This design was run with modified .lib files in place of the original ASAP7 PDK's. Gate delays, capacitances and power were changed (see the excerpt below), so these are not the results of the original ASAP7. The PDK's .lef, .gds and wire RC files are unchanged.

## src/rtl/lsu_mem_ctrl.sv

```systemverilog
// Load/store execution unit: effective-address generation, alignment and op
// checks, req/gnt + rvalid memory handshake, store lane formation, load extraction.
module lsu_mem_ctrl #(
  parameter int ADDR_W  = 32,
  parameter int TMO_CYC = 255
) (
  input  logic              clk,
  input  logic              rst,
  input  logic              valid,
  output logic              ready,
  input  logic [10:0]       op,
  input  logic [4:0]        rd,
  input  logic [63:0]       rs1_val,
  input  logic [63:0]       rs2_val,
  input  logic [11:0]       imm,
  output logic              mem_req,
  output logic              mem_we,
  output logic [ADDR_W-1:0] mem_addr,
  output logic [63:0]       mem_wdata,
  output logic [7:0]        mem_wstrb,
  input  logic              mem_gnt,
  input  logic              mem_rvalid,
  input  logic [63:0]       mem_rdata,
  output logic              wb_valid,
  output logic [4:0]        wb_rd,
  output logic [63:0]       wb_data,
  output logic              st_done,
  output logic              err,
  output logic [1:0]        err_code,
  output logic [2:0]        dbg_state
);

  // Handshakes: an access is taken when valid && ready (ready == IDLE); a memory
  // request holds all mem_* fields until the cycle mem_gnt is high, and load data
  // is taken only in WAIT on the first cycle mem_rvalid is high.
  typedef enum logic [2:0] {S_IDLE, S_REQ, S_WAIT, S_WB, S_SDONE, S_ERR} state_t;

  state_t              state_q, state_d;
  logic [5:0]          ld_q, ld_d;
  logic [2:0]          off_q, off_d;
  logic [4:0]          rd_q, rd_d;
  logic [7:0]          cnt_q, cnt_d;
  logic                req_q, req_d, we_q, we_d;
  logic [ADDR_W-1:0]   addr_q, addr_d;
  logic [63:0]         wdata_q, wdata_d;
  logic [7:0]          wstrb_q, wstrb_d;
  logic                wb_valid_q, wb_valid_d;
  logic [4:0]          wb_rd_q, wb_rd_d;
  logic [63:0]         wb_data_q, wb_data_d;
  logic                st_done_q, st_done_d, err_q, err_d;
  logic [1:0]          err_code_q, err_code_d;

  logic [63:0] ea, st_wdata, shifted, ld_data;
  logic [7:0]  st_wstrb;
  logic [2:0]  off;
  logic        onehot, is_h, is_w, is_d, is_st, misalign;
  logic        unused_ea;

  assign ea        = rs1_val + {{52{imm[11]}}, imm};
  assign off       = ea[2:0];
  assign unused_ea = ^ea[63:ADDR_W];
  assign onehot    = (op != 11'd0) && ((op & (op - 11'd1)) == 11'd0);
  assign is_h      = op[1] | op[4] | op[9];
  assign is_w      = op[2] | op[5] | op[10];
  assign is_d      = op[6] | op[7];
  assign is_st     = |op[10:7];
  assign misalign  = (is_h && off[0]) || (is_w && (off[1:0] != 2'd0)) || (is_d && (off != 3'd0));

  always_comb begin
    st_wdata = rs2_val;
    st_wstrb = 8'hFF;
    if (op[8]) begin
      st_wdata = {8{rs2_val[7:0]}};
      st_wstrb = 8'h01 << off;
    end else if (op[9]) begin
      st_wdata = {4{rs2_val[15:0]}};
      st_wstrb = 8'h03 << off;
    end else if (op[10]) begin
      st_wdata = {2{rs2_val[31:0]}};
      st_wstrb = 8'h0F << off;
    end
  end

  assign shifted = mem_rdata >> {off_q, 3'b000};

  always_comb begin
    ld_data = shifted;
    if (ld_q[0])      ld_data = {{56{shifted[7]}}, shifted[7:0]};
    else if (ld_q[1]) ld_data = {{48{shifted[15]}}, shifted[15:0]};
    else if (ld_q[2]) ld_data = {{32{shifted[31]}}, shifted[31:0]};
    else if (ld_q[3]) ld_data = {56'd0, shifted[7:0]};
    else if (ld_q[4]) ld_data = {48'd0, shifted[15:0]};
    else if (ld_q[5]) ld_data = {32'd0, shifted[31:0]};
  end

  always_comb begin
    state_d    = state_q;
    ld_d       = ld_q;
    off_d      = off_q;
    rd_d       = rd_q;
    cnt_d      = cnt_q;
    req_d      = req_q;
    we_d       = we_q;
    addr_d     = addr_q;
    wdata_d    = wdata_q;
    wstrb_d    = wstrb_q;
    wb_valid_d = 1'b0;
    wb_rd_d    = wb_rd_q;
    wb_data_d  = wb_data_q;
    st_done_d  = 1'b0;
    err_d      = 1'b0;
    err_code_d = err_code_q;
    case (state_q)
      S_IDLE: if (valid) begin
        ld_d  = op[5:0];
        rd_d  = rd;
        off_d = off;
        if (!onehot) begin
          state_d    = S_ERR;
          err_d      = 1'b1;
          err_code_d = 2'b10;
        end else if (misalign) begin
          state_d    = S_ERR;
          err_d      = 1'b1;
          err_code_d = 2'b01;
        end else begin
          state_d = S_REQ;
          req_d   = 1'b1;
          we_d    = is_st;
          addr_d  = {ea[ADDR_W-1:3], 3'b000};
          wdata_d = st_wdata;
          wstrb_d = is_st ? st_wstrb : 8'h00;
        end
      end
      S_REQ: if (mem_gnt) begin
        req_d = 1'b0;
        if (we_q) begin
          state_d   = S_SDONE;
          st_done_d = 1'b1;
        end else begin
          state_d = S_WAIT;
          cnt_d   = 8'd0;
        end
      end
      S_WAIT: begin
        cnt_d = cnt_q + 8'd1;
        if (mem_rvalid) begin
          state_d    = S_WB;
          wb_valid_d = 1'b1;
          wb_rd_d    = rd_q;
          wb_data_d  = ld_data;
        end else if (cnt_q == 8'(TMO_CYC - 1)) begin
          state_d    = S_ERR;
          err_d      = 1'b1;
          err_code_d = 2'b11;
        end
      end
      default: state_d = S_IDLE;
    endcase
  end

  always_ff @(posedge clk or posedge rst) begin
    if (rst) begin
      state_q    <= S_IDLE;
      ld_q       <= '0;
      off_q      <= '0;
      rd_q       <= '0;
      cnt_q      <= '0;
      req_q      <= 1'b0;
      we_q       <= 1'b0;
      addr_q     <= '0;
      wdata_q    <= '0;
      wstrb_q    <= '0;
      wb_valid_q <= 1'b0;
      wb_rd_q    <= '0;
      wb_data_q  <= '0;
      st_done_q  <= 1'b0;
      err_q      <= 1'b0;
      err_code_q <= '0;
    end else begin
      state_q    <= state_d;
      ld_q       <= ld_d;
      off_q      <= off_d;
      rd_q       <= rd_d;
      cnt_q      <= cnt_d;
      req_q      <= req_d;
      we_q       <= we_d;
      addr_q     <= addr_d;
      wdata_q    <= wdata_d;
      wstrb_q    <= wstrb_d;
      wb_valid_q <= wb_valid_d;
      wb_rd_q    <= wb_rd_d;
      wb_data_q  <= wb_data_d;
      st_done_q  <= st_done_d;
      err_q      <= err_d;
      err_code_q <= err_code_d;
    end
  end

  assign ready     = (state_q == S_IDLE);
  assign mem_req   = req_q;
  assign mem_we    = we_q;
  assign mem_addr  = addr_q;
  assign mem_wdata = wdata_q;
  assign mem_wstrb = wstrb_q;
  assign wb_valid  = wb_valid_q;
  assign wb_rd     = wb_rd_q;
  assign wb_data   = wb_data_q;
  assign st_done   = st_done_q;
  assign err       = err_q;
  assign err_code  = err_code_q;
  assign dbg_state = state_q;

endmodule

```

## config.mk

```make
export PLATFORM = asap7
export DESIGN_NAME = lsu_mem_ctrl
export DESIGN_NICKNAME = d
export VERILOG_FILES = /design/src/rtl/lsu_mem_ctrl.sv
export SDC_FILE = /design/constraint.sdc
export NUM_CORES = 1
export LEC_CHECK = 0
export BUFFER_PORTS_ARGS = -buffer_cell BUFx2_ASAP7_75t_R
export CAP_MARGIN = 10
export CORE_MARGIN = 1.5
export CORE_UTILIZATION = 52
export CORNER = WC
export CTS_BUF_LIST = BUFx2_ASAP7_75t_R BUFx4_ASAP7_75t_R BUFx8_ASAP7_75t_R
export DETAILED_ROUTE_END_ITERATION = 12
export GPL_TIMING_DRIVEN = 0
export PLACE_DENSITY_LB_ADDON = 0.2
export SLEW_MARGIN = 20
export SYNTH_ARGS = -nofsm -noshare
export SYNTH_HDL_FRONTEND = slang
export SYNTH_SLANG_ARGS = --single-unit
export TNS_END_PERCENT = 5
export WC_NLDM_LIB_FILES = /design/modified/asap7sc7p5t_AO_RVT_SS_nldm_211120.lib /design/modified/asap7sc7p5t_INVBUF_RVT_SS_nldm_220122.lib /design/modified/asap7sc7p5t_OA_RVT_SS_nldm_211120.lib /design/modified/asap7sc7p5t_SIMPLE_RVT_SS_nldm_211120.lib /design/modified/asap7sc7p5t_SEQ_RVT_SS_nldm_220123.lib
```

## constraint.sdc

```tcl
# times in ps, capacitances in fF
create_clock -name clk -period 2610 [get_ports clk]
set_input_delay 522 -clock clk [delete_from_list [all_inputs] [get_ports clk]]
set_output_delay 522 -clock clk [all_outputs]
set_load 0.5 [all_outputs]
```

## asap7_excerpts/config.mk

```make
# Some lines of asap7/config.mk
# A value set with ?= is a default, which the design's own settings replace.
export DONT_USE_CELLS          = *x1p*_ASAP7* *xp*_ASAP7*
export DONT_USE_CELLS          += SDF* ICG*
export PLACE_DENSITY ?= 0.60
export MIN_ROUTING_LAYER       ?= M2
export MIN_CLK_ROUTING_LAYER   ?= M4
export MAX_ROUTING_LAYER       ?= M7
```

## asap7_excerpts/tech.lef

```lef
# Some lines of asap7/lef/asap7_tech_1x_201209.lef
LAYER M2
  TYPE ROUTING ;
  DIRECTION HORIZONTAL ;
  WIDTH 0.018 ;
  PITCH 0.045 0.036 ;
END M2
LAYER M3
  TYPE ROUTING ;
  DIRECTION VERTICAL ;
  PITCH 0.036 ;
  WIDTH 0.018 ;
END M3
LAYER M4
  TYPE ROUTING ;
  DIRECTION HORIZONTAL ;
  PITCH 0.048 ;
  WIDTH 0.024 ;
END M4
LAYER M5
  TYPE ROUTING ;
  DIRECTION VERTICAL ;
  PITCH 0.048 ;
  WIDTH 0.024 ;
END M5
LAYER M6
  TYPE ROUTING ;
  DIRECTION HORIZONTAL ;
  PITCH 0.064 ;
  WIDTH 0.032 ;
END M6
LAYER M7
  TYPE ROUTING ;
  DIRECTION VERTICAL ;
  PITCH 0.064 ;
  WIDTH 0.032 ;
  TYPE ROUTING ;
  DIRECTION VERTICAL ;
END M7
# Some lines of asap7/lef/asap7sc7p5t_28_R_1x_220121a.lef
SITE asap7sc7p5t
  CLASS CORE ;
  SIZE 0.054 BY 0.270 ;
END asap7sc7p5t
```

## asap7_excerpts/setRC.tcl

```tcl
# Some lines of asap7/setRC.tcl
# kohm/um and fF/um, for estimates until the routed wires are extracted.
set_layer_rc -layer M2 -resistance 4.62311E-02 -capacitance 1.84542E-01
set_layer_rc -layer M3 -resistance 3.63251E-02 -capacitance 1.53955E-01
set_layer_rc -layer M4 -resistance 2.03083E-02 -capacitance 1.89434E-01
set_layer_rc -layer M5 -resistance 1.93005E-02 -capacitance 1.71593E-01
set_layer_rc -layer M6 -resistance 1.18619E-02 -capacitance 1.76146E-01
set_layer_rc -layer M7 -resistance 1.25311E-02 -capacitance 1.47030E-01
set_wire_rc -signal -resistance 3.23151E-02 -capacitance 1.73323E-01
set_wire_rc -clock -resistance 5.13971E-02 -capacitance 1.44549E-01
```

## asap7_excerpts/modified/cells.lib

```liberty
/* Modified .lib (not the original ASAP7 values) */
/* Excerpt of the modified library that the flow read. Cells: for some kinds of gate, the type with
   the most total area after synthesis (run 1). Some cells of the worst setup path after synthesis
   (run 1) are included. Delay tables are given for some arcs of that path, cut to the rows and
   columns near its slews and loads. Of an arc's conditions, only those that set its delay on the
   path are kept. Further tables are examples, with their first few index points only. All files
   have the units and conditions of the first. Other cells, attributes and tables are omitted. */
/* /design/modified/asap7sc7p5t_AO_RVT_SS_nldm_211120.lib (modified) */
library (asap7sc7p5t_AO_RVT_SS_nldm_211120) {
  delay_model : table_lookup;
  capacitive_load_unit (1,ff);
  leakage_power_unit : "1pW";
  time_unit : "1ps";
  voltage_unit : "1V";
  nom_voltage : 0.63;
  lu_table_template (delay_template_7x7_x1) {
    variable_1 : input_net_transition;
    variable_2 : total_output_net_capacitance;
  }
  power_lut_template (power_template_7x7_x1) {
    variable_1 : input_transition_time;
    variable_2 : total_output_net_capacitance;
  }
  cell (AO21x1_ASAP7_75t_R) {
    area : 0.08748;
    leakage_power () {
      value : 4244.22;
    }
    pin (Y) {
      direction : output;
      function : "(A1 * A2) + (B)";
      internal_power () {
        related_pin : "B";
        when : "(!A1 * !A2)";
        rise_power (power_template_7x7_x1) {
          index_1 ("5, 10");
          index_2 ("0.72, 1.44");
          values ( \
            "0.0776134, 0.0801594", \
            "0.0753652, 0.0780098" \
          );
        }
      }
    }
    pin (A1) {
      direction : input;
      capacitance : 0.442475;
      rise_capacitance : 0.442475;
      fall_capacitance : 0.436072;
    }
    pin (A2) {
      direction : input;
      capacitance : 0.454297;
      rise_capacitance : 0.454092;
      fall_capacitance : 0.454297;
    }
    pin (B) {
      direction : input;
      capacitance : 0.455061;
      rise_capacitance : 0.451793;
      fall_capacitance : 0.455061;
    }
  }
  cell (AO22x1_ASAP7_75t_R) {
    area : 0.13122;
    pin (Y) {
      direction : output;
      function : "(A1 * A2) + (B1 * B2)";
      timing () {
        related_pin : "A1";
        timing_sense : positive_unate;
        timing_type : combinational;
        when : "(A2 * !B1 * B2)";
        cell_fall (delay_template_7x7_x1) {
          index_1 ("40, 80, 160");
          index_2 ("1.44, 2.88");
          values ( \
            "64.8475, 75.4343", \
            "75.7435, 86.4966", \
            "90.776, 102.072" \
          );
        }
      }
    }
    pin (A1) {
      direction : input;
      capacitance : 0.298777;
      rise_capacitance : 0.298777;
      fall_capacitance : 0.297575;
    }
    pin (A2) {
      direction : input;
      capacitance : 0.327384;
      rise_capacitance : 0.325341;
      fall_capacitance : 0.327384;
    }
    pin (B1) {
      direction : input;
      capacitance : 0.318037;
      rise_capacitance : 0.318037;
      fall_capacitance : 0.313922;
    }
    pin (B2) {
      direction : input;
      capacitance : 0.340028;
      rise_capacitance : 0.340028;
      fall_capacitance : 0.33987;
    }
  }
}
/* /design/modified/asap7sc7p5t_INVBUF_RVT_SS_nldm_220122.lib (modified) */
library (asap7sc7p5t_INVBUF_RVT_SS_nldm_211120) {
  lu_table_template (delay_template_7x7_x1) {
    variable_1 : input_net_transition;
    variable_2 : total_output_net_capacitance;
  }
  cell (BUFx2_ASAP7_75t_R) {
    area : 0.0729;
    leakage_power () {
      value : 2357.38;
    }
    pin (Y) {
      direction : output;
      function : "A";
    }
    pin (A) {
      direction : input;
      capacitance : 0.552085;
      rise_capacitance : 0.552085;
      fall_capacitance : 0.551949;
    }
  }
  cell (BUFx3_ASAP7_75t_R) {
    area : 0.08748;
    pin (Y) {
      direction : output;
      function : "A";
      timing () {
        related_pin : "A";
        timing_sense : positive_unate;
        timing_type : combinational;
        cell_fall (delay_template_7x7_x1) {
          index_1 ("10, 20, 40");
          index_2 ("5.76, 11.52, 23.04");
          values ( \
            "44.6781, 57.2685, 81.1329", \
            "49.3043, 61.9052, 85.7882", \
            "58.0592, 70.6549, 94.3678" \
          );
        }
      }
    }
    pin (A) {
      direction : input;
      capacitance : 0.640601;
      rise_capacitance : 0.640545;
      fall_capacitance : 0.640601;
    }
  }
  cell (INVx1_ASAP7_75t_R) {
    area : 0.04374;
    leakage_power () {
      value : 1400.17;
    }
    pin (Y) {
      direction : output;
      function : "!A";
      timing () {
        related_pin : "A";
        timing_sense : negative_unate;
        timing_type : combinational;
        cell_rise (delay_template_7x7_x1) {
          index_1 ("5, 10, 20");
          index_2 ("0.72, 1.44");
          values ( \
            "9.24051, 13.5997", \
            "10.8861, 15.2753", \
            "14.1453, 18.6268" \
          );
        }
      }
    }
    pin (A) {
      direction : input;
      capacitance : 0.515102;
      rise_capacitance : 0.515102;
      fall_capacitance : 0.51452;
    }
  }
}
/* /design/modified/asap7sc7p5t_OA_RVT_SS_nldm_211120.lib (modified) */
library (asap7sc7p5t_OA_RVT_SS_nldm_211120) {
  lu_table_template (delay_template_7x7_x1) {
    variable_1 : input_net_transition;
    variable_2 : total_output_net_capacitance;
  }
  cell (OA21x2_ASAP7_75t_R) {
    area : 0.10206;
    leakage_power () {
      value : 4966.4;
    }
    pin (Y) {
      direction : output;
      function : "(A1 * B) + (A2 * B)";
      timing () {
        related_pin : "B";
        timing_sense : positive_unate;
        timing_type : combinational;
        when : "(A1 * !A2)";
        cell_rise (delay_template_7x7_x1) {
          index_1 ("40, 80, 160");
          index_2 ("1.44, 2.88");
          values ( \
            "40.5894, 46.4377", \
            "48.926, 54.9448", \
            "61.0651, 67.3589" \
          );
        }
      }
    }
    pin (A1) {
      direction : input;
      capacitance : 0.441184;
      rise_capacitance : 0.437165;
      fall_capacitance : 0.441184;
    }
    pin (A2) {
      direction : input;
      capacitance : 0.466915;
      rise_capacitance : 0.466915;
      fall_capacitance : 0.466245;
    }
    pin (B) {
      direction : input;
      capacitance : 0.457183;
      rise_capacitance : 0.457183;
      fall_capacitance : 0.45197;
    }
  }
}
/* /design/modified/asap7sc7p5t_SIMPLE_RVT_SS_nldm_211120.lib (modified) */
library (asap7sc7p5t_SIMPLE_RVT_SS_nldm_211120) {
  lu_table_template (delay_template_7x7_x1) {
    variable_1 : input_net_transition;
    variable_2 : total_output_net_capacitance;
  }
  power_lut_template (power_template_7x7_x1) {
    variable_1 : input_transition_time;
    variable_2 : total_output_net_capacitance;
  }
  cell (AND2x2_ASAP7_75t_R) {
    area : 0.08748;
    leakage_power () {
      value : 2823.07;
    }
    pin (Y) {
      direction : output;
      function : "(A * B)";
      timing () {
        related_pin : "A";
        timing_sense : positive_unate;
        timing_type : combinational;
        cell_fall (delay_template_7x7_x1) {
          index_1 ("5, 10");
          index_2 ("1.44, 2.88, 5.76");
          values ( \
            "33.323, 38.6252, 47.6085", \
            "35.124, 40.4332, 49.4132" \
          );
        }
      }
    }
    pin (A) {
      direction : input;
      capacitance : 0.375897;
      rise_capacitance : 0.375897;
      fall_capacitance : 0.367209;
    }
    pin (B) {
      direction : input;
      capacitance : 0.411926;
      rise_capacitance : 0.411506;
      fall_capacitance : 0.411926;
    }
  }
  cell (FAx1_ASAP7_75t_R) {
    area : 0.20412;
    pin (CON) {
      direction : output;
      function : "(!A * !B) + (!A * !CI) + (!B * !CI)";
    }
    pin (SN) {
      direction : output;
      function : "(A * B * !CI) + (A * !B * CI) + (!A * B * CI) + (!A * !B * !CI)";
      timing () {
        related_pin : "CI";
        timing_sense : non_unate;
        timing_type : combinational;
        cell_rise (delay_template_7x7_x1) {
          index_1 ("10, 20");
          index_2 ("1.44, 2.88");
          values ( \
            "110.014, 170.858", \
            "114.617, 175.48" \
          );
        }
      }
    }
    pin (A) {
      direction : input;
      capacitance : 1.47965;
      rise_capacitance : 1.47965;
      fall_capacitance : 1.47675;
    }
    pin (B) {
      direction : input;
      capacitance : 1.619;
      rise_capacitance : 1.6181;
      fall_capacitance : 1.619;
    }
    pin (CI) {
      direction : input;
      capacitance : 1.22857;
      rise_capacitance : 1.22452;
      fall_capacitance : 1.22857;
    }
  }
  cell (MAJx2_ASAP7_75t_R) {
    area : 0.13122;
    leakage_power () {
      value : 6780.44;
    }
    pin (Y) {
      direction : output;
      function : "(A * B) + (A * C) + (B * C)";
    }
    pin (A) {
      direction : input;
      capacitance : 0.489174;
      rise_capacitance : 0.488923;
      fall_capacitance : 0.489174;
    }
    pin (B) {
      direction : input;
      capacitance : 0.920682;
      rise_capacitance : 0.91329;
      fall_capacitance : 0.920682;
    }
    pin (C) {
      direction : input;
      capacitance : 0.776706;
      rise_capacitance : 0.776706;
      fall_capacitance : 0.775204;
    }
  }
  cell (NAND2x1_ASAP7_75t_R) {
    area : 0.08748;
    leakage_power () {
      value : 1346.27;
    }
    pin (Y) {
      direction : output;
      function : "(!A) + (!B)";
      timing () {
        related_pin : "B";
        timing_sense : negative_unate;
        timing_type : combinational;
        cell_rise (delay_template_7x7_x1) {
          index_1 ("20, 40, 80");
          index_2 ("0.72, 1.44, 2.88");
          values ( \
            "26.1465, 33.2564, 47.4817", \
            "34.4272, 43.7877, 58.4415", \
            "45.8519, 58.5752, 78.412" \
          );
        }
      }
      internal_power () {
        related_pin : "B";
        rise_power (power_template_7x7_x1) {
          index_1 ("5, 10");
          index_2 ("0.72, 1.44");
          values ( \
            "0.117674, 0.121355", \
            "0.112841, 0.11745" \
          );
        }
      }
    }
    pin (A) {
      direction : input;
      capacitance : 0.749168;
      rise_capacitance : 0.749168;
      fall_capacitance : 0.72286;
    }
    pin (B) {
      direction : input;
      capacitance : 0.7488;
      rise_capacitance : 0.748725;
      fall_capacitance : 0.7488;
    }
  }
  cell (NOR2x1_ASAP7_75t_R) {
    area : 0.08748;
    leakage_power () {
      value : 2218.15;
    }
    pin (Y) {
      direction : output;
      function : "(!A * !B)";
      timing () {
        related_pin : "A";
        timing_sense : negative_unate;
        timing_type : combinational;
        cell_rise (delay_template_7x7_x1) {
          index_1 ("5, 10, 20");
          index_2 ("0.72, 1.44, 2.88");
          values ( \
            "23.8454, 31.7971, 47.5269", \
            "26.6363, 34.647, 50.4414", \
            "31.4678, 39.5383, 55.4288" \
          );
        }
      }
    }
    pin (A) {
      direction : input;
      capacitance : 0.846185;
      rise_capacitance : 0.821783;
      fall_capacitance : 0.846185;
    }
    pin (B) {
      direction : input;
      capacitance : 0.860089;
      rise_capacitance : 0.860089;
      fall_capacitance : 0.858538;
    }
  }
  cell (OR2x2_ASAP7_75t_R) {
    area : 0.08748;
    leakage_power () {
      value : 2831.04;
    }
    pin (Y) {
      direction : output;
      function : "(A) + (B)";
    }
    pin (A) {
      direction : input;
      capacitance : 0.392618;
      rise_capacitance : 0.385654;
      fall_capacitance : 0.392618;
    }
    pin (B) {
      direction : input;
      capacitance : 0.404061;
      rise_capacitance : 0.404061;
      fall_capacitance : 0.403226;
    }
  }
  cell (OR4x1_ASAP7_75t_R) {
    area : 0.10206;
    pin (Y) {
      direction : output;
      function : "(A) + (B) + (C) + (D)";
      timing () {
        related_pin : "B";
        timing_sense : positive_unate;
        timing_type : combinational;
        cell_fall (delay_template_7x7_x1) {
          index_1 ("40, 80, 160");
          index_2 ("0.72, 1.44");
          values ( \
            "63.8611, 70.5519", \
            "72.1384, 78.9873", \
            "84.3042, 91.3165" \
          );
        }
      }
    }
    pin (A) {
      direction : input;
      capacitance : 0.45981;
      rise_capacitance : 0.45981;
      fall_capacitance : 0.457471;
    }
    pin (B) {
      direction : input;
      capacitance : 0.4232;
      rise_capacitance : 0.417889;
      fall_capacitance : 0.4232;
    }
    pin (C) {
      direction : input;
      capacitance : 0.419858;
      rise_capacitance : 0.413296;
      fall_capacitance : 0.419858;
    }
    pin (D) {
      direction : input;
      capacitance : 0.435705;
      rise_capacitance : 0.427692;
      fall_capacitance : 0.435705;
    }
  }
  cell (TIEHIx1_ASAP7_75t_R) {
    area : 0.04374;
    leakage_power () {
      value : 1.85077;
    }
    pin (H) {
      direction : output;
      function : "1";
    }
  }
  cell (XNOR2x2_ASAP7_75t_R) {
    area : 0.16038;
    leakage_power () {
      value : 8199.9;
    }
    pin (Y) {
      direction : output;
      function : "(A * B) + (!A * !B)";
      timing () {
        related_pin : "A";
        timing_sense : positive_unate;
        timing_type : combinational;
        when : "B";
        cell_rise (delay_template_7x7_x1) {
          index_1 ("5, 10, 20");
          index_2 ("1.44, 2.88, 5.76");
          values ( \
            "31.5814, 37.4097, 47.4801", \
            "32.892, 38.7224, 48.7938", \
            "35.4752, 41.2949, 51.3694" \
          );
        }
      }
    }
    pin (A) {
      direction : input;
      capacitance : 0.80295;
      rise_capacitance : 0.802226;
      fall_capacitance : 0.80295;
    }
    pin (B) {
      direction : input;
      capacitance : 0.764324;
      rise_capacitance : 0.764324;
      fall_capacitance : 0.688547;
    }
  }
}
/* /design/modified/asap7sc7p5t_SEQ_RVT_SS_nldm_220123.lib (modified) */
library (asap7sc7p5t_SEQ_RVT_SS_nldm_220123) {
  lu_table_template (delay_template_7x7) {
    variable_1 : input_net_transition;
    variable_2 : total_output_net_capacitance;
  }
  power_lut_template (passive_power_template_7x1) {
    variable_1 : input_transition_time;
  }
  cell (DFFASRHQNx1_ASAP7_75t_R) {
    area : 0.37908;
    leakage_power () {
      value : 8889.75;
    }
    pin (QN) {
      direction : output;
      function : "IQN";
      timing () {
        related_pin : "CLK";
        timing_sense : non_unate;
        timing_type : rising_edge;
        cell_rise (delay_template_7x7) {
          index_1 ("5, 10");
          index_2 ("0.72, 1.44");
          values ( \
            "95.018, 105.263", \
            "97.3389, 107.602" \
          );
        }
      }
    }
    pin (CLK) {
      direction : input;
      capacitance : 0.334166;
      rise_capacitance : 0.334166;
      fall_capacitance : 0.333715;
      internal_power () {
        when : "(!D * !RESETN * !SETN * !QN)";
        rise_power (passive_power_template_7x1) {
          index_1 ("5, 10, 20");
          values ( \
            "0.157078, 0.155915, 0.154072" \
          );
        }
      }
    }
    pin (D) {
      direction : input;
      capacitance : 0.406414;
      rise_capacitance : 0.406414;
      fall_capacitance : 0.401704;
    }
    pin (RESETN) {
      direction : input;
      capacitance : 0.542099;
      rise_capacitance : 0.542099;
      fall_capacitance : 0.539821;
    }
    pin (SETN) {
      direction : input;
      capacitance : 0.790336;
      rise_capacitance : 0.790336;
      fall_capacitance : 0.789943;
    }
    ff (IQN,IQNN) {
      clear : "!SETN";
      clocked_on : "CLK";
      next_state : "!D";
      preset : "!RESETN";
    }
  }
}
```

Results with the modified .lib:
# Use of the excerpt's cells after synthesis (run 1)

Instances and area:

| cell             | number | area of all instances (µm²) |
|---|---|---|
| DFFASRHQNx1      | 202    | 76.574 |
| AO21x1           | 196    | 17.146 |
| NAND2x1          | 196    | 17.146 |
| OA21x2           | 150    | 15.309 |
| AND2x2           | 140    | 12.247 |
| INVx1            | 241    | 10.541 |
| BUFx2            | 111    | 8.092 |
| OR2x2            | 55     | 4.811 |
| XNOR2x2          | 29     | 4.651 |
| AO22x1           | 31     | 4.068 |
| OR4x1            | 22     | 2.245 |
| NOR2x1           | 25     | 2.187 |
| BUFx3            | 14     | 1.225 |
| MAJx2            | 7      | 0.919 |
| FAx1             | 1      | 0.204 |
| TIEHIx1          | 1      | 0.044 |
| other types (27) | 363    | 46.685 |
| total            | 1784   | 224.095 |

# Worst setup path after synthesis (run 1), arc by arc

OpenSTA, ideal clock, no wires.

Kind: input -> register
Input arrival: 522.0 ps

Arc by arc:

| cell    | arc    | edges      | slew at the input (ps) | load (fF) | cell delay (ps) | output arrival (ps) |
|---|---|---|---|---|---|---|
| AND2x2  | A->Y   | fall->fall | 0.0                    | 1.23      | 30.7            | 552.7 |
| FAx1    | CI->SN | fall->rise | 16.3                   | 2.52      | 158.6           | 711.4 |
| NAND2x1 | A->Y   | rise->fall | 201.2                  | 2.14      | 67.5            | 778.9 |
| AO22x1  | A1->Y  | fall->fall | 77.5                   | 2.80      | 85.2            | 864.1 |
| OR4x1   | B->Y   | fall->fall | 48.0                   | 1.22      | 70.2            | 934.3 |
| BUFx6f  | A->Y   | fall->fall | 29.6                   | 4.35      | 42.7            | 977.0 |
| BUFx6f  | A->Y   | fall->fall | 18.9                   | 6.91      | 41.5            | 1018.5 |
| BUFx3   | A->Y   | fall->fall | 23.8                   | 7.49      | 54.8            | 1073.2 |
| NAND2x1 | B->Y   | fall->rise | 40.3                   | 0.46      | 31.1            | 1104.3 |
| OA21x2  | B->Y   | rise->rise | 48.5                   | 0.41      | 38.1            | 1142.4 |

Arrival time: 1142.4 ps
Data required time: 2567.1 ps
Path slack: 1424.7 ps

Results with the modified .lib:
==> results of run 1 <==
[power by group]
group          internal, uW  total, uW  switching (uW)  leakage, uW
clock                  28.9       52.8            23.8        0.126
combinational          93.1        182            84.7         3.94
sequential             68.9       81.5            11.3         1.28
[state kept, by name (all words and copies together) (netlist names), 2 cells and up]
signal and count:
mem_wdata 64, wb_data 64, mem_addr 29, cnt_q 8
mem_wstrb 8, ld_q 6, rd_q 5, wb_rd 5
dbg_state 3, off_q 3, err_code 2
[per-stage QoR]
| step | cells | util | setup slack, ps | instance area [um2] |
|---|---|---|---|---|
| 4_1_cts | 2560 | 0.6386 | 1389 | 271.7 |
| 3_5_place_dp | 2518 | 0.6261 | 1193 | 266.4 |
| 6_report | 2563 | 0.6391 | 1441 | 271.9 |
| 5_1_grt | 2563 | 0.6391 | 1430 | 271.9 |
| 2_1_floorplan | 1987 | - | 1388 | 233.0 |
| 3_3_place_gp | 2511 | 0.6217 | 1091 | 264.5 |
[cells in the final DEF, fill, tap and decap left out, types with 20 or more instances in the layout]
master       synthesis  layout
BUFx2              111     486
INVx1              241     243
DFFASRHQNx1        202     202
TIEHIx1              1     202
NAND2x1            196     196
AO21x1             196     196
OA21x2             150     150
AND2x2             140     140
OR2x2               55      55
AOI22x1             49      49
OR3x1               39      39
AND3x1              37      37
AOI21x1             33      33
OA211x2             31      31
AO22x1              31      31
XNOR2x2             29      29
XOR2x2              29      29
AO32x1              25      25
NOR2x1              25      25
OAI21x1             24      24
OR4x1               22      22
BUFx8                0      20
[cell type report]
class | instances | area, um2
fill | 2463 | 153.6
clock buffer | 29 | 4.418
timing repair buffer | 382 | 29.17
multi-input combinational | 1208 | 126.8
tie | 205 | 8.967
inverter | 242 | 10.63
sequential | 202 | 76.57
tap | 152 | 4.432
buffer | 130 | 10.02
clock inverter | 13 | 0.9040
[per-layer routing]
metal,wire length (um),vias up,track usage
M1,-,7055,-
M3,3122,1652,0.2749
M6,3,0,0
M7,0,-,0
M5,367,4,0.04463
M4,986,314,0.05062
M2,2058,10145,0.2924
[worst max-delay path, delay by kind of cell]
kind | cells | cell delay (ps)
compound gates | 2 | 148
buf+inv | 7 | 371
simple gates | 3 | 148
fa+ha+maj | 1 | 122
[logic make-up after synthesis]
| logic type | count (synthesis) |
|---|---|
| AO/OA/AOI/OAI | 590 |
| flip-flops | 202 |
| buffers and inverters | 372 |
| adder cells (fa/ha/maj) | 8 |
| AND/OR/NAND/NOR | 552 |
| XOR/XNOR | 58 |
| other | 2 |
[worst max-delay path by stage]
stage	start	end	slack, ps	cells after the start
2_1_floorplan	rst	cnt_q[0]	1388	1
3_3_place_gp	rst	mem_addr[10]	1091	2
3_5_place_dp	rs1_val[0]	mem_wdata[2]	1193	10
4_1_cts	rs1_val[0]	mem_wstrb[0]	1389	10
5_1_grt	rs1_val[0]	mem_wstrb[0]	1430	13
6_report	rs1_val[0]	mem_wstrb[0]	1441	13
==> metrics.md, run 1 <==
| Metric | Value |
|---|---|
| XOR/XNOR Fraction of Synth Area | 0.04151 |
| Pin count of the biggest net entering global routing | 33 |
| Syn. warnings | 1 |
| RSZ-0062 raised after global routing | no |
| Worst Hold Launch | mem_req |
| Clock slew at reported path FFs | 29 ps |
| Mapped Cells | 1784 |
| Total CTS buffers | 23 |
| Maxcap violations | 0 |
| Fin crit share | 0.4478 |
| Setup crit start kind | input port |
| Critical Path AT | 1315 ps |
| Max FO, Critical Path | 10 |
| Worst slew pin tran | 236.1 ps |
| Clock latency on the worst-skew pair | 193 ps |
| DRT iter0 DRCs | 475 |
| Leakage | 5.342 uW |
| Die Ht | 23.76 um |
| Compound-Gate Fraction of Synth Area | 0.2968 |
| Simple-Gate Fraction of Synth Area | 0.2226 |
| Largest family of logic cells by synthesized area | compound AO/OA/AOI/OAI gates |
| Buffers added on ports | 372 |
| CTS sink cnt | 202 |
| Synth Register Bits | 202 |
| Number of routed nets with antenna violations | 0 |
| Clock Skews | 17.66 ps |
| Syn Std Cell Area | 224.1 um2 |
| Worst Hold End | mem_req |
| Setup TNS | 0 ps |
| Number of buffers added for setup after CTS | 0 |
| Die Width | 23.76 um |
| Area grow syn2layout | 21.35% |
| Sequential cell area fraction in the yosys report | 0.3417 |
| Critical path class | in2reg |
| Max clock buf depth | 3 |
| Initial DRT Pass Iterations | 4 |
| Setup crit end kind | flop |
| Most common library cells after synthesis | INVx1, DFFASRHQNx1, AO21x1, NAND2x1, OA21x2 |
| FF-to-FF Start | dbg_state[0] |
| Worst-path cell chain | BUFx2 > AND2x2 > FAx1 > BUFx2 > BUFx2 > BUFx2 > NAND2x1 > AO22x1 > OR4x1 > BUFx6f > BUFx3 > BUFx2 > OA21x2 |
| Via Count | 19170 |
| Detail Placement HPWL | 5.356 mm |
| DR vias/cell | 7.480 |
| Drt drc | 0 |
| Reg2reg end | wb_data[32] |
| Synth area leader | DFFASRHQNx1 |
| Min Tclk post-route | 1169 ps |
| Peak VDD IR | 0.6540 mV |
| Antenna Cells | 0 |
| Slew Viols, Final | 0 |
| Core ar. | 425.5 um2 |
| Cells on worst reg2reg path | 9 |
| Hold Slack | 103.7 ps |
| Fin nets | 2620 |
| Power per standard cell area | 1162 nW/um2 |
| CTS root buffer | BUFx4 |
| Grt ovf | 0 |
| Distinct cell type count after synthesis | 43 |
| TritonCTS clock tree | done |
| FMAX | 0.8557 GHz |
| Slowest CP cell | FAx1 |
| Synth top area share | 0.3417 |
| Fraction of layout cells with a size suffix above 1 | 0.4247 |
| WP data required | 2756 ps |
| Overall power | 316.0 uW |
| Ports | 409 |
| Hold Violations, Final | 0 |
| Main synth FF type | DFFASRHQNx1 |
| Routability congestion estimate | 0.6210 |
| First-pass GRT wire length | 9.743 mm |
| Worst min path class | reg2reg |
| Initial Utilization | 0.5267 |
| WL final | 6.538 mm |
| GRT Overall Usage | 0.1351 |
| Vias in the first global route | 17499 |
| Critical Path Max Stage Delay | 122 ps |
| Row cnt | 76 |
| Reg2Reg Setup Slack | 1845 ps |
| Largest cells by area after synthesis | DFFASRHQNx1, AO21x1, NAND2x1, OA21x2, AND2x2 |
| CTS H-tree lvls | 1 |
| Syn_area_per_cell | 0.1256 um2 |
| Slew headroom | 0.2623 |
| Cts-stage hold buffer count | 0 |
| Run status | completed |
| Die ar. | 564.5 um2 |
| Post_cts resized | 0 |
| Routed len/inst | 2.551 um |
| CP most frequent cell | BUFx2 |
| Asr flop ratio synth | 1.000 |
| Count leader, synth | INVx1 |
| Hold path cells | 1 |
| Adder-Cell Fraction of Synth Area | 0.005010 |
| Final setup vio count | 0 |
No activity file was read; power rests on OpenSTA's default activity.
==> run 2: changes to the inputs <==
- ABC_AREA: not set -> 1
- clock period: 2610 -> 1050 ps (I/O delays scaled with it)
Results with the modified .lib:
==> metrics.md, run 2 <==
| Metric | Value |
|---|---|
| Peak VDD IR | 2.164 mV |
| Seq. cell area | 76.57 um2 |
| Distinct cell type count after synthesis | 41 |
| Max clock buf depth | 3 |
| Die ar. | 590.7 um2 |
| Setup crit start kind | input port |
| Antenna Cells | 0 |
| Setup crit end kind | flop |
| CTS sink cnt | 202 |
| Max FO, Critical Path | 10 |
| WL final | 6.929 mm |
| Mapped Cells | 1998 |
| Sequential cell area fraction in the yosys report | 0.3244 |
| Post_cts resized | 0 |
| Count leader, synth | INVx1 |
| Flop pwr share | 0.214 |
| Slew headroom | 0.4285 |
| Routed len/inst | 2.494 um |
| Slew Viols, Final | 0 |
| Die Width | 24.31 um |
| Initial DRT Pass Iterations | 4 |
| Largest cells by area after synthesis | DFFASRHQNx1, OAI21x1, AO21x1, INVx1, AND2x2 |
| Area grow syn2layout | 20.42% |
| DRT iter0 DRCs | 310 |
| Fin crit share | 0.7942 |
| Critical Path AT | 943 ps |
| Critical path class | in2reg |
| Syn. warnings | 1 |
| Fin nets | 2834 |
| GRT Overall Usage | 0.1373 |
| Synth area leader | DFFASRHQNx1 |
| Core ar. | 448.1 um2 |
| Die Ht | 24.31 um |
| Most common cell after layout, fill and taps aside | BUFx2 |
| M3 wire length | 3.389 mm |
| Final setup vio count | 0 |
| Worst min path class | in2async |
| Internal power | 481.3 uW |
| Detail Placement HPWL | 5.799 mm |
| Run status | completed |
| Routability congestion estimate | 0.6794 |
| RSZ-0062 raised after global routing | no |
| Drt drc | 0 |
| Area occupied by multi-input gates | 130.1 um2 |
| P_sw | 366.4 uW |
| Syn Std Cell Area | 236.0 um2 |
| Number of routed nets with antenna violations | 0 |
| Row cnt | 78 |
| Layout fillers | 2580 |
| Clock slew at reported path FFs | 29 ps |
| Sw frac | 0.4293 |
| FMAX | 1.199 GHz |
| Ports | 409 |
| Total CTS buffers | 24 |
| Most common library cells after synthesis | INVx1, OAI21x1, AO21x1 |
| Clock latency on the worst-skew pair | 156 ps |
| Cells on worst reg2reg path | 10 |
| Clock share of power | 0.158 |
| Syn_area_per_cell | 0.1181 um2 |
| Initial Utilization | 0.5268 |
| Worst slew pin tran | 182.9 ps |
| Hold Violations, Final | 0 |
| Overall power | 853.4 uW |
| Pin count of the biggest net entering global routing | 33 |
| Fraction of layout cells with a size suffix above 1 | 0.3124 |
| Maxcap violations | 0 |
| Min Tclk post-route | 833.9 ps |
| DR vias/cell | 7.250 |
| Grt ovf | 0 |
| Commonest non-fill, non-tap cells in the layout | BUFx2, INVx1, OAI21x1 |
| Wl on M2 | 2.157 mm |
| Logic gate share of total power | 0.628 |
| Leakage | 5.698 uW |
| Power per standard cell area | 3003 nW/um2 |
| M4 wire len | 939 um |
| Cts-stage hold buffer count | 0 |
| Main synth FF type | DFFASRHQNx1 |
| Synth top area share | 0.3244 |
| Via Count | 20141 |
| Vias in the first global route | 18649 |
| CTS root buffer | BUFx8 |
| Clock Skews | 9.333 ps |
| WP data required | 1159 ps |
| Synth Register Bits | 202 |
| Asr flop ratio synth | 1.000 |
| Number of buffers added for setup after CTS | 0 |
| CTS H-tree lvls | 1 |
| TritonCTS clock tree | done |
| Buffers added on ports | 371 |
| Setup TNS | 0 ps |
| First-pass GRT wire length | 10.33 mm |
==> run 2: cell count changes in the layout (fill, tap and decap cells not counted), moves of 15 or more <==
cell | before | now
OA21x2 | 150 | 29
OA211x2 | 31 | 13
NAND2x1 | 196 | 80
INVx1 | 243 | 437
OR5x1 | 16 | 0
XOR2x2 | 29 | 46
NOR2x1 | 25 | 75
OR2x2 | 55 | 7
AO21x1 | 196 | 232
AOI21x1 | 33 | 100
AOI22x1 | 49 | 28
AO22x1 | 31 | 2
AO32x1 | 25 | 10
OAI21x1 | 24 | 320
==> run 2: kinds of logic (layout without fill, tap and decap cells) <==
| family | count (synthesis) | after routing | share of synthesized area |
|---|---|---|---|
| AOI/OAI and AO/OA | 759 | 759 | 0.3519 |
| xor gates and xnor gates | 65 | 65 | 0.04417 |
| adders and majority gates | 1 | 1 | 0.0008648 |
| buffers and inverters | 563 | 984 | 0.1242 |
| DFF | 202 | 202 | 0.3244 |
| other | 2 | 205 | 0.0003706 |
| and+or+nand+nor | 406 | 406 | 0.1541 |
==> run 2: area by class of cell <==
cell class / count / share of cell area
flip-flops and latches: 202 / 0.2694
plain buffers: 125 / 0.03555
inverters: 438 / 0.06771
tie cells: 205 / 0.03155
clock buffers: 28 / 0.01647
clock inverters: 12 / 0.003540
repair buffers: 381 / 0.1022
well taps: 156 / 0.01600
multi-input cells: 1231 / 0.4576
==> run 2: critical path, cell delays in order <==
cell and delay (ps):
BUFx2 32, AND2x2 40, FAx1 120, BUFx2 62, INVx1 24, NOR2x1 75
NAND2x2 60, AOI21x1 57, NAND3x2 97, BUFx6f 77, BUFx12f 48, OAI21x1 18
OAI21x1 16
==> run 2: per-stage QoR <==
stage / cells / worst slack, ps / util / cell area, um2 / hold slack [ps]
5_1_grt: 2778 / 196.1 / 0.6343 / 284.2 / 51.34
2_1_floorplan: 2201 / 140.1 / - / 244.9 / 94.36
6_report: 2778 / 216.1 / 0.6343 / 284.2 / 61.22
3_3_place_gp: 2728 / -166.5 / 0.6171 / 276.5 / 98.55
3_5_place_dp: 2738 / 55.40 / 0.6216 / 278.5 / 98.74
4_1_cts: 2778 / 220.3 / 0.6343 / 284.2 / 55.94
==> run 2: final timing paths <==
| path | from | end | slack, ps |
|---|---|---|---|
| worst min-delay path | rst | wb_data[54] | 61 |
| max in group asynchronous | rst | cnt_q[6] | 751 |
| min in group clk | mem_gnt | st_done | 81 |
| worst max register to register | off_q[0] | wb_data[13] | 333 |
| worst min register to register | mem_wdata[6] | mem_wdata[6] | 97 |
| worst max-delay path | rs1_val[0] | mem_wstrb[7] | 216 |
==> run 2: power groups by stage <==
stage          Clock, uW  Combinational (uW)  Sequential, uW
2_1_floorplan          0                 407             182
3_3_place_gp           0                 523             186
3_5_place_dp           0                 530             185
4_1_cts              135                 532             183
5_1_grt              142                 561             185
6_report             135                 536             183
==> run 2: routing by layer <==
| metal | part of all wire | vias to the layer above | GRT usage |
|---|---|---|---|
| M1 | - | 7425 | - |
| M2 | 0.31 | 10811 | 0.2858 |
| M3 | 0.49 | 1590 | 0.2883 |
| M4 | 0.14 | 313 | 0.04525 |
| M5 | 0.064 | 2 | 0.05182 |
| M6 | 0 | 0 | 0 |
| M7 | 0 | - | 0 |
==> run 3: changes to the inputs <==
- ABC_AREA: 1 -> 0
- clock period: 1050 -> 870 ps (I/O delays scaled with it)
Results with the modified .lib:
==> metrics.md, run 3 (synthesis results as in run 1) <==
| Metric | Value |
|---|---|
| Run status | completed |
| Worst min path class | in2reg |
| Leakage | 5.324 uW |
| Row cnt | 76 |
| Power per standard cell area | 3411 nW/um2 |
| Drt drc | 0 |
| Wl on M2 | 2.089 mm |
| M3 wire length | 3.116 mm |
| WL final | 6.485 mm |
| Fin nets | 2619 |
| Area grow syn2layout | 21.04% |
| M4 wire len | 891 um |
| Max FO, Critical Path | 10 |
| Most common cell after layout, fill and taps aside | BUFx2 |
| Critical Path AT | 942 ps |
| Maxcap violations | 0 |
| Max clock buf depth | 3 |
| Grt ovf | 0 |
| Worst slew pin tran | 146.7 ps |
| RSZ-0062 raised after global routing | no |
| FMAX | 1.252 GHz |
| DR vias/cell | 7.541 |
| DRT iter0 DRCs | 471 |
| Commonest non-fill, non-tap cells in the layout | BUFx2, INVx1, DFFASRHQNx1, TIEHIx1 |
| Hold path cells | 2 |
| Final setup vio count | 0 |
| Fraction of layout cells with a size suffix above 1 | 0.4227 |
| Die Ht | 23.76 um |
| TritonCTS clock tree | done |
| Cells on worst reg2reg path | 10 |
| Final core utilization | 0.6375 |
| Buffers added on ports | 372 |
| CTS H-tree lvls | 1 |
| Setup crit start kind | input port |
| Hold Violations, Final | 0 |
| Pin count of the biggest net entering global routing | 60 |
| Critical path class | in2reg |
| GRT Overall Usage | 0.1338 |
| CTS root buffer | BUFx4 |
| CTS sink cnt | 202 |
| Clock slew at reported path FFs | 28 ps |
| Core ar. | 425.5 um2 |
| Die ar. | 564.5 um2 |
| Peak VDD IR | 2.157 mV |
| Slew headroom | 0.5417 |
| Clock latency on the worst-skew pair | 191 ps |
| Ports | 409 |
| Min Tclk post-route | 798.6 ps |
| Antenna Cells | 0 |
| Post_cts resized | 0 |
| Routability congestion estimate | 0.6136 |
| WP data required | 1013 ps |
| Detail Placement HPWL | 5.307 mm |
| Routed len/inst | 2.535 um |
| Slew Viols, Final | 0 |
| Vias in the first global route | 17467 |
| Initial DRT Pass Iterations | 4 |
| Number of routed nets with antenna violations | 0 |
| Final std cells w/o fill | 2558 |
| Fin crit share | 0.9179 |
| Clock Skews | 17.68 ps |
| Die Width | 23.76 um |
| Total CTS buffers | 23 |
| Initial Utilization | 0.5267 |
| First-pass GRT wire length | 9.706 mm |
| Via Count | 19291 |
| Setup crit end kind | flop |
| Placed cells | 2514 |
| Layout fillers | 2444 |
[run 3: worst max-delay path, cell delays in order]
cell     delay (ps)
BUFx2            40
AND2x2           43
FAx1            141
BUFx2            73
BUFx2            43
NAND2x1          55
AO22x1           89
OR4x1            46
BUFx6f           39
BUFx3            58
BUFx2            85
OA21x2           51
[run 3: final timing paths]
kind                       startpoint             to  slack (ps)
hold reg to reg               mem_req        mem_req         101
max in group asynchronous         rst  mem_wdata[62]         670
min in group asynchronous         rst       wb_valid          34
setup / recovery           rs1_val[0]   mem_wstrb[0]          71
hold / removal                  rd[1]        rd_q[1]          18
setup reg to reg             off_q[1]    wb_data[16]         183
[run 3: timing repair]
action	CTS	global route
hold buffers	1	0
setup buffers	0	0
endpoints found under the hold margin	40	0
[run 3: metrics by stage]
step / setup WS, ps / TNS, ps / hold slack, ps / power (uW) / cell area, um2
2_1_floorplan: 32.66 / 0 / 94.32 / 642.8 / 233.0
3_3_place_gp: -160.2 / -13959 / 98.64 / 768.6 / 264.5
3_5_place_dp: -176.4 / -15507 / 101.0 / 775.7 / 265.9
4_1_cts: 19.19 / 0 / 7.680 / 923.9 / 270.9
5_1_grt: 60.86 / 0 / 1.252 / 965.1 / 271.2
6_report: 71.41 / 0 / 17.82 / 925.3 / 271.2
[run 3: metal layers]
metal / part of all wire / global-route usage
M6: 0.00031 / 0
M2: 0.32 / 0.2917
M5: 0.059 / 0.04682
M7: 0 / 0
M3: 0.48 / 0.2730
M4: 0.14 / 0.04412
[run 3: power breakdown]
| group | internal, uW | switching (uW) |
|---|---|---|
| clock | 82.9 | 66.8 |
| combinational | 279 | 250 |
| sequential | 207 | 34.5 |
[run 3: cell type report]
type                       instances  area (um2)  share of cell area
multi-input combinational       1208       126.8              0.4675
sequential                       202       76.57              0.2823
timing repair buffer             381       28.90              0.1065
inverter                         242       10.67             0.03935
buffer                           130       10.02             0.03693
tie                              205       8.967             0.03306
tap                              152       4.432             0.01634
clock buffer                      28       4.316             0.01591
clock inverter                    10      0.5540            0.002043
